### src/rtl/mem_port_arbiter_if.sv
// Bus bundle between the LSU/fetch requesters, the arbiter and the shared memory.
// slave = arbiter view, master = requester/memory (environment) view.
interface mem_port_arbiter_if #(
  parameter int WIDTH = 32
);
  logic             lsu_req;
  logic [WIDTH-1:0] lsu_addr;
  logic [WIDTH-1:0] lsu_wdata;
  logic             lsu_we;
  logic             lsu_gnt;
  logic             lsu_rvalid;
  logic [WIDTH-1:0] lsu_rdata;

  logic             if_req;
  logic [WIDTH-1:0] if_addr;
  logic             if_gnt;
  logic             if_rvalid;
  logic [WIDTH-1:0] if_rdata;

  logic             mem_en;
  logic             mem_we;
  logic [WIDTH-1:0] mem_addr;
  logic [WIDTH-1:0] mem_wdata;
  logic [WIDTH-1:0] mem_rdata;

  // Handshake: a requester raises req with addr/wdata/we stable and holds all of
  // them until the cycle gnt is high; the transfer is accepted in that cycle and
  // inputs may change in the next. Exactly one rvalid cycle follows two cycles later.
  modport slave (
    input  lsu_req, lsu_addr, lsu_wdata, lsu_we,
    output lsu_gnt, lsu_rvalid, lsu_rdata,
    input  if_req, if_addr,
    output if_gnt, if_rvalid, if_rdata,
    output mem_en, mem_we, mem_addr, mem_wdata,
    input  mem_rdata
  );

  modport master (
    output lsu_req, lsu_addr, lsu_wdata, lsu_we,
    input  lsu_gnt, lsu_rvalid, lsu_rdata,
    output if_req, if_addr,
    input  if_gnt, if_rvalid, if_rdata,
    input  mem_en, mem_we, mem_addr, mem_wdata,
    output mem_rdata
  );
endinterface

### src/rtl/mem_port_arbiter.sv
// Round-robin arbiter sharing one single-port synchronous memory between the LSU
// and instruction fetch, sequencing each access through IDLE -> ACCESS -> RESP.
module mem_port_arbiter #(
  parameter int WIDTH = 32
) (
  input  logic                clk,
  input  logic                rst,
  mem_port_arbiter_if.slave   bus,
  output logic [1:0]          dbg_state_o
);

  typedef enum logic [1:0] {
    IDLE   = 2'd0,
    ACCESS = 2'd1,
    RESP   = 2'd2
  } state_t;

  localparam logic OWN_IF  = 1'b0;
  localparam logic OWN_LSU = 1'b1;

  state_t           state_q;
  logic             owner_q;
  logic             last_owner_q;
  logic             we_q;
  logic             mem_en_q;
  logic             mem_we_q;
  logic [WIDTH-1:0] mem_addr_q;
  logic [WIDTH-1:0] mem_wdata_q;
  logic             lsu_rvalid_q;
  logic             if_rvalid_q;

  logic eligible;
  logic pick_lsu;
  logic lsu_gnt_c;
  logic if_gnt_c;

  // On a tie the port that did not win last time is chosen; gnt is masked in reset.
  always_comb begin
    eligible  = (state_q == IDLE) || (state_q == RESP);
    pick_lsu  = bus.lsu_req && (!bus.if_req || (last_owner_q == OWN_IF));
    lsu_gnt_c = !rst && eligible && pick_lsu;
    if_gnt_c  = !rst && eligible && bus.if_req && !pick_lsu;
  end

  always_ff @(posedge clk or posedge rst) begin
    if (rst) begin
      state_q      <= IDLE;
      owner_q      <= OWN_IF;
      last_owner_q <= OWN_IF;
      we_q         <= 1'b0;
      mem_en_q     <= 1'b0;
      mem_we_q     <= 1'b0;
      mem_addr_q   <= '0;
      mem_wdata_q  <= '0;
      lsu_rvalid_q <= 1'b0;
      if_rvalid_q  <= 1'b0;
    end else begin
      mem_en_q     <= 1'b0;
      mem_we_q     <= 1'b0;
      mem_addr_q   <= '0;
      mem_wdata_q  <= '0;
      lsu_rvalid_q <= 1'b0;
      if_rvalid_q  <= 1'b0;
      case (state_q)
        IDLE, RESP: begin
          if (lsu_gnt_c) begin
            owner_q      <= OWN_LSU;
            last_owner_q <= OWN_LSU;
            we_q         <= bus.lsu_we;
            mem_en_q     <= 1'b1;
            mem_we_q     <= bus.lsu_we;
            mem_addr_q   <= bus.lsu_addr;
            mem_wdata_q  <= bus.lsu_wdata;
            state_q      <= ACCESS;
          end else if (if_gnt_c) begin
            owner_q      <= OWN_IF;
            last_owner_q <= OWN_IF;
            we_q         <= 1'b0;
            mem_en_q     <= 1'b1;
            mem_addr_q   <= bus.if_addr;
            state_q      <= ACCESS;
          end else begin
            state_q      <= IDLE;
          end
        end
        ACCESS: begin
          lsu_rvalid_q <= (owner_q == OWN_LSU);
          if_rvalid_q  <= (owner_q == OWN_IF);
          state_q      <= RESP;
        end
        default: state_q <= IDLE;
      endcase
    end
  end

  // mem_rdata is valid in RESP, so read data is steered straight through to the owner.
  always_comb begin
    bus.lsu_gnt    = lsu_gnt_c;
    bus.if_gnt     = if_gnt_c;
    bus.lsu_rvalid = lsu_rvalid_q;
    bus.if_rvalid  = if_rvalid_q;
    bus.lsu_rdata  = (lsu_rvalid_q && !we_q) ? bus.mem_rdata : '0;
    bus.if_rdata   = if_rvalid_q ? bus.mem_rdata : '0;
    bus.mem_en     = mem_en_q;
    bus.mem_we     = mem_we_q;
    bus.mem_addr   = mem_addr_q;
    bus.mem_wdata  = mem_wdata_q;
    dbg_state_o    = state_q;
  end

endmodule

### src/flat_wrapper.sv
// flat-port wrapper written by rule: the top's interface ports become plain ports
module mem_port_arbiter_flat 
#(
  parameter int WIDTH = 32
)
  (clk, rst, dbg_state_o, bus_lsu_req, bus_lsu_addr, bus_lsu_wdata, bus_lsu_we, bus_lsu_gnt, bus_lsu_rvalid, bus_lsu_rdata, bus_if_req, bus_if_addr, bus_if_gnt, bus_if_rvalid, bus_if_rdata, bus_mem_en, bus_mem_we, bus_mem_addr, bus_mem_wdata, bus_mem_rdata);
  mem_port_arbiter_if #(.WIDTH(WIDTH)) bus_i ();
  input  logic clk;
  input  logic rst;
  output logic [1:0] dbg_state_o;
  input wire logic [$bits(bus_i.lsu_req)-1:0] bus_lsu_req;
  input wire logic [$bits(bus_i.lsu_addr)-1:0] bus_lsu_addr;
  input wire logic [$bits(bus_i.lsu_wdata)-1:0] bus_lsu_wdata;
  input wire logic [$bits(bus_i.lsu_we)-1:0] bus_lsu_we;
  output wire logic [$bits(bus_i.lsu_gnt)-1:0] bus_lsu_gnt;
  output wire logic [$bits(bus_i.lsu_rvalid)-1:0] bus_lsu_rvalid;
  output wire logic [$bits(bus_i.lsu_rdata)-1:0] bus_lsu_rdata;
  input wire logic [$bits(bus_i.if_req)-1:0] bus_if_req;
  input wire logic [$bits(bus_i.if_addr)-1:0] bus_if_addr;
  output wire logic [$bits(bus_i.if_gnt)-1:0] bus_if_gnt;
  output wire logic [$bits(bus_i.if_rvalid)-1:0] bus_if_rvalid;
  output wire logic [$bits(bus_i.if_rdata)-1:0] bus_if_rdata;
  output wire logic [$bits(bus_i.mem_en)-1:0] bus_mem_en;
  output wire logic [$bits(bus_i.mem_we)-1:0] bus_mem_we;
  output wire logic [$bits(bus_i.mem_addr)-1:0] bus_mem_addr;
  output wire logic [$bits(bus_i.mem_wdata)-1:0] bus_mem_wdata;
  input wire logic [$bits(bus_i.mem_rdata)-1:0] bus_mem_rdata;
  assign bus_i.lsu_req = bus_lsu_req;
  assign bus_i.lsu_addr = bus_lsu_addr;
  assign bus_i.lsu_wdata = bus_lsu_wdata;
  assign bus_i.lsu_we = bus_lsu_we;
  assign bus_lsu_gnt = bus_i.lsu_gnt;
  assign bus_lsu_rvalid = bus_i.lsu_rvalid;
  assign bus_lsu_rdata = bus_i.lsu_rdata;
  assign bus_i.if_req = bus_if_req;
  assign bus_i.if_addr = bus_if_addr;
  assign bus_if_gnt = bus_i.if_gnt;
  assign bus_if_rvalid = bus_i.if_rvalid;
  assign bus_if_rdata = bus_i.if_rdata;
  assign bus_mem_en = bus_i.mem_en;
  assign bus_mem_we = bus_i.mem_we;
  assign bus_mem_addr = bus_i.mem_addr;
  assign bus_mem_wdata = bus_i.mem_wdata;
  assign bus_i.mem_rdata = bus_mem_rdata;
  mem_port_arbiter #(.WIDTH(WIDTH)) u_core (.clk(clk), .rst(rst), .bus(bus_i), .dbg_state_o(dbg_state_o));
endmodule
### config.mk
export PLATFORM = ihp-sg13g2
export DESIGN_NAME = mem_port_arbiter_flat
export DESIGN_NICKNAME = d
export VERILOG_FILES = /design/src/rtl/mem_port_arbiter_if.sv /design/src/rtl/mem_port_arbiter.sv /design/src/flat_wrapper.sv
export SDC_FILE = /design/constraint.sdc
export NUM_CORES = 1
export LEC_CHECK = 0
export BUFFER_PORTS_ARGS = -buffer_cell sg13g2_buf_2
export CORE_AREA = 17 17 134 137
export CTS_CLUSTER_DIAMETER = 40
export CTS_CLUSTER_SIZE = 4
export DETAILED_ROUTE_END_ITERATION = 6
export DIE_AREA = 0 0 151 154
export GPL_TIMING_DRIVEN = 0
export PLACE_DENSITY = 0.88
export SLEW_MARGIN = 20
export SYNTH_ARGS = -nofsm -noshare
export SYNTH_HDL_FRONTEND = slang
export SYNTH_SLANG_ARGS = --single-unit
### constraint.sdc
create_clock -name clk -period 1.6 [get_ports clk]
set_input_delay 0 -clock clk [delete_from_list [all_inputs] [get_ports clk]]
set_output_delay 0 -clock clk [all_outputs]
set_load 0.02 [all_outputs]
==> results.toml, run 1 <==
[clock_network]
clockRootBuffer = "buf_4"
path_clk_slew_ns = 0.03
clk_latency_ns = 0.33
cts_buffer_depth = 2
cts_inserted_buffers = 17
htree_levels = 4
cts_tree = "built"
clkSinkCount = 71

[global_routing]
overflow = 0
track_usage_pct = 12.0
grt_max_degree = 17
grt_pass1_wl_um = 29900
grt_pass1_vias = 3610
antenna_found_initial = 0

[placement]
dp_slack_ns = 0.167
gp_congestion = 0.623
port_buffers = 268
dp.final_hpwl_um = 15400

[sta]
drv_fanout = 1
setup_viol = 0
slew_viol_final = 0
maxSlewHeadroom_pct = 90.6
post-route-period-util_pct = 92.6
fin_ws_ns = 0.119
rsz0062_at_grt = "false"
skew_ns = 0.00430
finalHoldViolCount = 0
min_period_ns = 1.48
tightest_slew_ns = 0.235
timing.fmax_mhz = 675

[worst_setup_path]
rr_worst_depth = 6
crit_type = "register to register"
critPathRequiredTime_ns = 1.81
crit_fanout = 5
crit_path_end_kind = "register"
rrSetupSlack_ns = 0.12
critPathArrivalTime_ns = 1.69
start_kind = "register"

[synthesis]
synth.net_count = 440
yosysUniqueCellTypes = 15
synth_flop_cell = "dfrbpq_1"
synth_warnings = 1
synth_top_cells_by_area = "dfrbpq_1 64%, and2_1 17%, o21ai_1 5.5%"
synth.most_common_cell = "and2_1"
syn_area_um2 = 5440
ys_seq_elements = 71
seq_area_frac_synth_pct = 64.0
synth_top_area_share_pct = 64.0
synth_comb_area_leader = "simple AND/OR/NAND/NOR gates"
synth-xor-area-share_pct = 0
synth-simple-area-share_pct = 23.2
yosys-top-cells-count = "101 x and2_1, 71 x dfrbpq_1, 37 x inv_1"
syn_avg_cell_area_um2 = 17.7
synth_compound_area_share_pct = 5.91
yosys.area.top_type = "dfrbpq_1"
synth_mux_area_share_pct = 0
synthCells = 307

[job]
drv_cap = 0

[routing]
vias = 3778
wl_um = 21400
drc_errors = 0
wl_per_cell_um = 29.1
drtIter0Drc = 288
wl_metal4_um = 1460
wl_metal3_um = 8530
metal2_length_um = 11400
antenna_left = 0
routed_via_density = 5.15
drt_first_pass_iters = 4

[die]
fp.dieArea_um2 = 23300
rows = 31
die_w_um = 151
core_um2 = 13700
ios = 269
dieHeight_um = 154
initial_core_util_pct = 39.8
tap-cell-count = 0

[cells_and_area]
syn2layout_area_growth_pct = 88.1
fillers = 543
fin_nets = 860
n_antenna_cell = 0
drive_gt1_share_pct = 40.7
utilization_pct = 74.8

[power]
power_leakage_nw = 328
powerDensity_nw_per_um2 = 452
ir_worst_vdd_v = 0.00700

[status]
violations = "max-fanout violations"
status = "finished, violations left"

[hold_path]
hp-class = "input pin to register"
hold_depth = 3
==> worst paths after layout <==
path	from	end
min in group asynchronous	rst	u_core.bus.mem_addr[21]
max in group asynchronous	rst	u_core.bus.mem_wdata[24]
min reg2reg	u_core.dbg_state_o[1]	u_core.dbg_state_o[1]
max reg2reg	u_core.dbg_state_o[0]	u_core.we_q
min	bus_lsu_wdata[10]	u_core.bus.mem_wdata[10]
max	u_core.dbg_state_o[0]	u_core.we_q
==> registers in the layout, indices dropped and copies added, names as in the netlist <==
| name | flops |
|---|---|
| u_core.bus.lsu_rvalid | 1 |
| u_core.we_q | 1 |
| u_core.bus.mem_we | 1 |
| u_core.bus.mem_addr | 32 |
| u_core.owner_q | 1 |
| u_core.bus.mem_wdata | 32 |
| u_core.dbg_state_o | 2 |
| u_core.bus.if_rvalid | 1 |
==> what timing repair did <==
action	CTS	global route
hold buffers	103	0
endpoints found under the setup margin	0	22
resized for setup	0	5
endpoints found under the hold margin	68	0
setup buffers	0	2
==> area by class of cell <==
class	count	area, µm²	share of cell area [%]
inverter	37	201	1.97
sequential	71	3480	34.0
timing repair buffer	401	4340	42.5
buffer	19	176	1.72
clock inverter	9	49.0	0.479
clock buffer	17	392	3.83
multi-input combinational	180	1580	15.5
==> routing by layer <==
layer	share of wire, %	up-vias	GRT usage, %
Metal2	53	1747	32.5
Metal3	40	193	16.3
Metal4	6.8	0	0.788
Metal5	0	-	0
Metal1	-	1838	-
==> cells in the final DEF, fill, tap and decap left out, drive strengths merged <==
cell / count
or2: 2
nand2: 35
dlygate4sd3: 103
dfrbpq: 71
nor3: 1
nor2b: 2
nor2: 1
buf: 334
nand4: 1
a22oi: 2
o21ai: 33
and2: 101
inv: 46
nand3: 2
==> logic make-up after synthesis <==
group	Yosys count
buffers and inverters	56
and+or+nand+nor	145
AOI/OAI and AO/OA	35
DFF	71
==> through the flow <==
stage	hold WS, ns	TNS [ns]	total power, mW	std cells	area [µm²]
6_report	0.195	0	4.62	734	10200
5_1_grt	0.165	0	4.78	734	10200
4_1_cts	0.174	0	4.62	730	10200
3_5_place_dp	0.151	0	3.19	601	8060
3_3_place_gp	0.151	-16.69	3.16	575	7870
2_1_floorplan	0.0865	0	2.87	307	5440
==> critical path, stage by stage, from the launching register on <==
cell	delay, ns
dfrbpq_1	0.22
nor2_2	0.10
buf_1	0.11
nand4_1	0.11
dlygate4sd3_1	0.40
nand3_1	0.05
dlygate4sd3_1	0.37
==> power breakdown <==
group	switching (mW)	internal, mW
clock network	0.480	0.769
logic	0.381	0.426
registers	0.0251	2.54
total	0.886	3.74
(Power assumes the default switching activity.)
==> run 2: changes to the inputs <==
- CORE_AREA: 17 17 134 137 -> 17 17 135 138
- DIE_AREA: 0 0 151 154 -> 0 0 152 155
- PLACE_DENSITY: 0.88 -> 0.87
==> run 2 against run 1 <==
The flow still finishes with violations (max-fanout violations). Clock power about the same. Non-clock buffer count increased by 3. Sequential cell count unchanged. Clock skew about the same. Combinational power increased by 2%. Sequential share of layout area decreased by 0.078 points. Global-route usage increased by 0.86 points. Register-to-register slack about the same. Count of clock-buffer cells in the layout unchanged. Die area increased by 1.3%. Critical endpoint is now u_core.bus.mem_addr[11]. Largest cell class unchanged. Largest power group unchanged.
==> results.toml, run 2 (synthesis results as in run 1) <==
[sta]
skew_ns = 0.00391
maxSlewHeadroom_pct = 90.2
tightest_slew_ns = 0.246
setup_viol = 0
slew_viol_final = 0
drv_fanout = 1
min_period_ns = 1.48
fin_ws_ns = 0.116
finalHoldViolCount = 0
timing.fmax_mhz = 674
setup_tns_ns = 0
post-route-period-util_pct = 92.8

[placement]
dp.final_hpwl_um = 16000
place_inst = 602
gp_congestion = 0.691
port_buffers = 268
dp_slack_ns = 0.198

[routing]
wl_um = 22700
vias = 3874
routed_via_density = 5.26
drtIter0Drc = 301
drt_first_pass_iters = 4
antenna_left = 0
wl_per_cell_um = 30.8
drc_errors = 0

[power]
power_leakage_nw = 343
powerDensity_nw_per_um2 = 454
ir_worst_vdd_v = 0.00652

[clock_network]
clk_latency_ns = 0.33
cts_buffer_depth = 2
path_clk_slew_ns = 0.03
clkSinkCount = 71
htree_levels = 4
cts_inserted_buffers = 17
clockRootBuffer = "buf_4"
cts_tree = "built"

[worst_setup_path]
crit_fanout = 8
critPathRequiredTime_ns = 1.81
cpPeakStageDelay_ns = 0.40
crit_path_end_kind = "register"
slowest_stage = "dlygate4sd3_1"
crit_type = "register to register"
r2r_end = "u_core.bus.mem_addr[11]"
start_kind = "register"
r2r_start = "u_core.dbg_state_o[0]"
rrSetupSlack_ns = 0.12
crit_chain = "or2_1 -> nor3_2 -> buf_1 -> buf_2 -> buf_2 -> nand2_1 -> o21ai_1 -> dlygate4sd3_1"
cp_common_cell = "buf_2"
cp-startpoint = "u_core.dbg_state_o[0]"
rr_worst_depth = 8
endpoint = "u_core.bus.mem_addr[11]"
critPathArrivalTime_ns = 1.70

[global_routing]
antenna_found_initial = 0
grt_pass1_wl_um = 32000
grt_pass1_vias = 3625
grt_max_degree = 17
overflow = 0
track_usage_pct = 12.8

[cells_and_area]
n_antenna_cell = 0
syn2layout_area_growth_pct = 88.5
drive_gt1_share_pct = 41.1
layout.cells.non_filler = 737
final_common_cell = "buf_2"
fillers = 521
final_cell_mix = "280 x buf_2, 103 x dlygate4sd3_1, 101 x and2_1"
fin_nets = 863

[status]
status = "finished, violations left"
violations = "max-fanout violations"

[hold_path]
worst_hold_startpoint = "bus_lsu_wdata[8]"
hp-class = "input pin to register"

[die]
tap-cell-count = 0
core_um2 = 13800
rows = 31
dieHeight_um = 155
ios = 269
die_w_um = 152
fp.dieArea_um2 = 23600
initial_core_util_pct = 39.4

[job]
drv_cap = 0
run 2: cell count changes in the layout (fill, tap and decap cells not counted), sizes merged:
cell	previous run	this run
buf	334	337
run 2: worst min path at each step:
stage / to / slack, ns / cells past startpoint
floorplan: u_core.bus.mem_wdata[0] / 0.09 / 1
global placement: u_core.bus.mem_wdata[18] / 0.15 / 2
detailed placement: u_core.bus.mem_wdata[25] / 0.15 / 2
CTS: u_core.bus.mem_wdata[25] / 0.17 / 3
global route: u_core.bus.mem_wdata[23] / 0.17 / 3
finish: u_core.bus.mem_wdata[8] / 0.19 / 3
run 2: area by class of cell:
class                      instances  area [µm²]  share of cell area [%]
timing repair buffer             404        4360                    42.6
sequential                        71        3480                    33.9
multi-input combinational        180        1580                    15.5
clock buffer                      17         392                    3.83
inverter                          37         201                    1.97
buffer                            19         178                    1.74
clock inverter                     9        49.0                   0.478
run 2: metrics by stage:
| stage | hold slack [ns] | cell area, µm² | utilization, % | total power, mW |
|---|---|---|---|---|
| after floorplan | 0.0865 | 5440 | - | 2.87 |
| after global placement | 0.151 | 7870 | 57.1 | 3.16 |
| after detailed placement | 0.151 | 8060 | 58.5 | 3.20 |
| after CTS | 0.174 | 10200 | 73.9 | 4.63 |
| after global routing | 0.166 | 10200 | 74.4 | 4.81 |
| final | 0.195 | 10200 | 74.4 | 4.65 |
run 2: power by group:
| group | switching (mW) | internal [mW] |
|---|---|---|
| sequential | 0.0249 | 2.54 |
| clock | 0.496 | 0.770 |
| combinational | 0.390 | 0.432 |
run 2: layer usage:
layer   GRT usage (%)  routed length, µm  vias up
Metal1              -                  -     1845
Metal2           36.0              12400     1837
Metal3           17.2               9040      190
Metal4          0.831               1260        2
Metal5              0                  0        -
run 2: what timing repair did:
item                                    in CTS  in global routing
hold endpoints to repair                    68                  0
gates resized for setup                      0                  7
endpoints found under the setup margin       0                 36
setup buffers                                0                  5
hold buffers                               103                  0
run 2: critical path, delay by kind of cell (launching register included):
family,cells,cell delay [ns]
buf+inv,4,0.77
simple gates,3,0.32
flops,1,0.21
compound gates,1,0.06
==> run 3: changes to the inputs <==
- ABC_AREA: default -> 1
- CORE_AREA: 17 17 135 138 -> 17 17 136 139
- DIE_AREA: 0 0 152 155 -> 0 0 153 156
- RECOVER_POWER: default -> 50
==> run 3 against run 2 <==
The run still ends with max-fanout violations unresolved. Non-clock buffer count decreased by 9. Count of clock-buffer cells in the layout unchanged. Global-route usage decreased by 0.91 points. Power increased by 0.32%.
==> results.toml, run 3 <==
[routing]
routed_via_density = 5.00
drc_errors = 0
drtIter0Drc = 323
vias = 3783
metal2_length_um = 10700
wl_metal4_um = 1690
drt_first_pass_iters = 5
wl_um = 21300
wl_per_cell_um = 28.1
antenna_left = 0
wl_metal3_um = 8850

[sta]
setup_viol = 0
drv_fanout = 1
setup_tns_ns = 0
maxSlewHeadroom_pct = 91.1
timing.fmax_mhz = 653
skew_ns = 0.00384
tightest_slew_ns = 0.223
min_period_ns = 1.53
post-route-period-util_pct = 95.7
fin_ws_ns = 0.0689
rsz0062_at_grt = "false"
slew_viol_final = 0
hold_slack_ns = 0.0656
finalHoldViolCount = 0

[hold_path]
hp-class = "input pin to register"

[power]
power.total_mw = 4.67
power_leakage_nw = 338
powerDensity_nw_per_um2 = 460
p_comb_share_pct = 18.0
power.share.clock_pct = 26.7
p_switching_mw = 0.922
ir_worst_vdd_v = 0.00661
power.internal_mw = 3.75
switching_share_pct = 19.7
p_seq_share_pct = 55.3

[die]
dieHeight_um = 156
die_w_um = 153
core_um2 = 13900
rows = 31
initial_core_util_pct = 40.1
fp.dieArea_um2 = 23900
tap-cell-count = 0
ios = 269

[cells_and_area]
fin_nets = 883
final_common_cell = "buf_2"
drive_gt1_share_pct = 30.5
finalInstanceArea_um2 = 10100
layout.cells.non_filler = 757
register_area_um2 = 3480
final_cell_mix = "199 x buf_2, 107 x buf_1, 100 x dlygate4sd3_1"
syn2layout_area_growth_pct = 82.3
n_antenna_cell = 0
fillers = 610
utilization_pct = 73.0
multi_input_comb_area_um2 = 1480

[worst_setup_path]
crit_chain = "nor2_2 -> nand3_1 -> buf_4 -> buf_4 -> inv_8 -> buf_4 -> buf_2 -> nand2_1 -> o21ai_1 -> dlygate4sd3_1"
path_depth = 10
critPathTopFamily = "buffers and inverters"
rrSetupSlack_ns = 0.07
crit_type = "register to register"
rr_worst_depth = 10
cp_common_cell = "buf_4"
cpPeakStageDelay_ns = 0.43
critPathArrivalTime_ns = 1.74
cp-startpoint = "u_core.dbg_state_o[0]"
critPathRequiredTime_ns = 1.81
slowest_stage = "dlygate4sd3_1"
endpoint = "u_core.bus.mem_addr[14]"
crit_path_end_kind = "register"
start_kind = "register"
cp_num_buf_inv = 6
r2r_start = "u_core.dbg_state_o[0]"
crit_fanout = 8
r2r_end = "u_core.bus.mem_addr[14]"

[global_routing]
metal4_usage_pct = 1.72
grt_pass1_vias = 3688
track_usage_pct = 11.9
grt_pass1_wl_um = 30300
use_metal2_pct = 31.2
grt_max_degree = 17
metal3_usage_pct = 17.0
overflow = 0
grt_busiest_layer = "Metal2"
antenna_found_initial = 0

[clock_network]
cts_inserted_buffers = 17
cts_tree = "built"
path_clk_slew_ns = 0.03
clockRootBuffer = "buf_4"
clk_latency_ns = 0.33
cts_buffer_depth = 2
htree_levels = 4
clkSinkCount = 71

[synthesis]
synth_top_cells_by_area = "dfrbpq_1 62%, nor2b_1 10%, nand2_1 8.9%"
yosys.area.top_type = "dfrbpq_1"
yosysUniqueCellTypes = 18
synth_warnings = 1
synth.most_common_cell = "dfrbpq_1"
synthCells = 336
synth_flop_cell = "dfrbpq_1"
syn_avg_cell_area_um2 = 16.6
yosys-top-cells-count = "71 x dfrbpq_1, 69 x inv_1, 68 x nand2_1"
synth.net_count = 469
synth_top_area_share_pct = 62.5
syn_area_um2 = 5570
ys_seq_elements = 71
seq_area_frac_synth_pct = 62.5

[placement]
dp.final_hpwl_um = 15100
gp_congestion = 0.592
place_area_um2 = 8190
dp_slack_ns = 0.350
port_buffers = 268
place_inst = 630

[status]
violations = "max-fanout violations"
status = "finished, violations left"

[job]
drv_cap = 0
==> run 3: changes by cell type after synthesis, sizes merged <==
cell | before | now
nand2 | 35 | 70
nor2b | 2 | 64
a22oi | 2 | 0
nor3 | 1 | 3
or2 | 2 | 0
inv | 37 | 71
and2 | 101 | 0
nor2 | 1 | 2
nand2b | 0 | 1
nand4 | 1 | 0
==> run 3: cells by family (layout without fill, tap and decap cells) <==
kind of cell	Yosys count	after routing	share of synthesized area [%]
AO/OA/AOI/OAI	33	33	5.38
AND/OR/NAND/NOR	142	142	21.1
flip-flops	71	71	62.5
buffers and inverters	90	511	11.0
==> run 3: how the worst min path moves through the flow <==
| stage | startpoint | endpoint | depth (start not counted) |
|---|---|---|---|
| floorplan | bus_mem_rdata[0] | bus_if_rdata[0] | 2 |
| global placement | bus_lsu_wdata[12] | u_core.bus.mem_wdata[12] | 2 |
| detailed placement | bus_lsu_wdata[13] | u_core.bus.mem_wdata[13] | 2 |
| CTS | bus_lsu_req | u_core.we_q | 5 |
| global route | bus_lsu_req | u_core.bus.mem_wdata[0] | 5 |
| finish | bus_lsu_req | u_core.bus.mem_wdata[1] | 5 |
==> run 3: repair_timing <==
| action | CTS | global route |
|---|---|---|
| hold buffers | 100 | 1 |
| resized for setup | 0 | 5 |
| endpoints found under the setup margin | 0 | 18 |
| setup buffers | 0 | 0 |
| endpoints found under the hold margin | 67 | 1 |
==> run 3: routing by layer <==
metal | share of wire, % | vias to the layer above
Metal1 | - | 1872
Metal2 | 50 | 1680
Metal3 | 42 | 227
Metal4 | 7.9 | 4
Metal5 | 0.12 | -
==> run 3: power groups by stage <==
stage / logic [mW] / registers [mW] / clock network, mW
floorplan: 0.258 / 2.67 / 0
global placement: 0.631 / 2.61 / 0
detailed placement: 0.669 / 2.61 / 0
CTS: 0.837 / 2.58 / 1.27
global route: 0.894 / 2.59 / 1.37
finish: 0.840 / 2.58 / 1.25
==> run 3: final cells by class <==
cell class	count	share of cell area [%]
buffer	19	2.04
clock buffer	17	3.86
clock inverter	9	0.483
inverter	71	3.95
multi-input combinational	175	14.5
sequential	71	34.3
timing repair buffer	395	40.8
==> run 3: tightest hold or removal path: stages <==
cell and delay, ns:
buf_2 0.06, nand3_1 0.05, buf_4 0.09, buf_4 0.12
nor2b_1 0.04
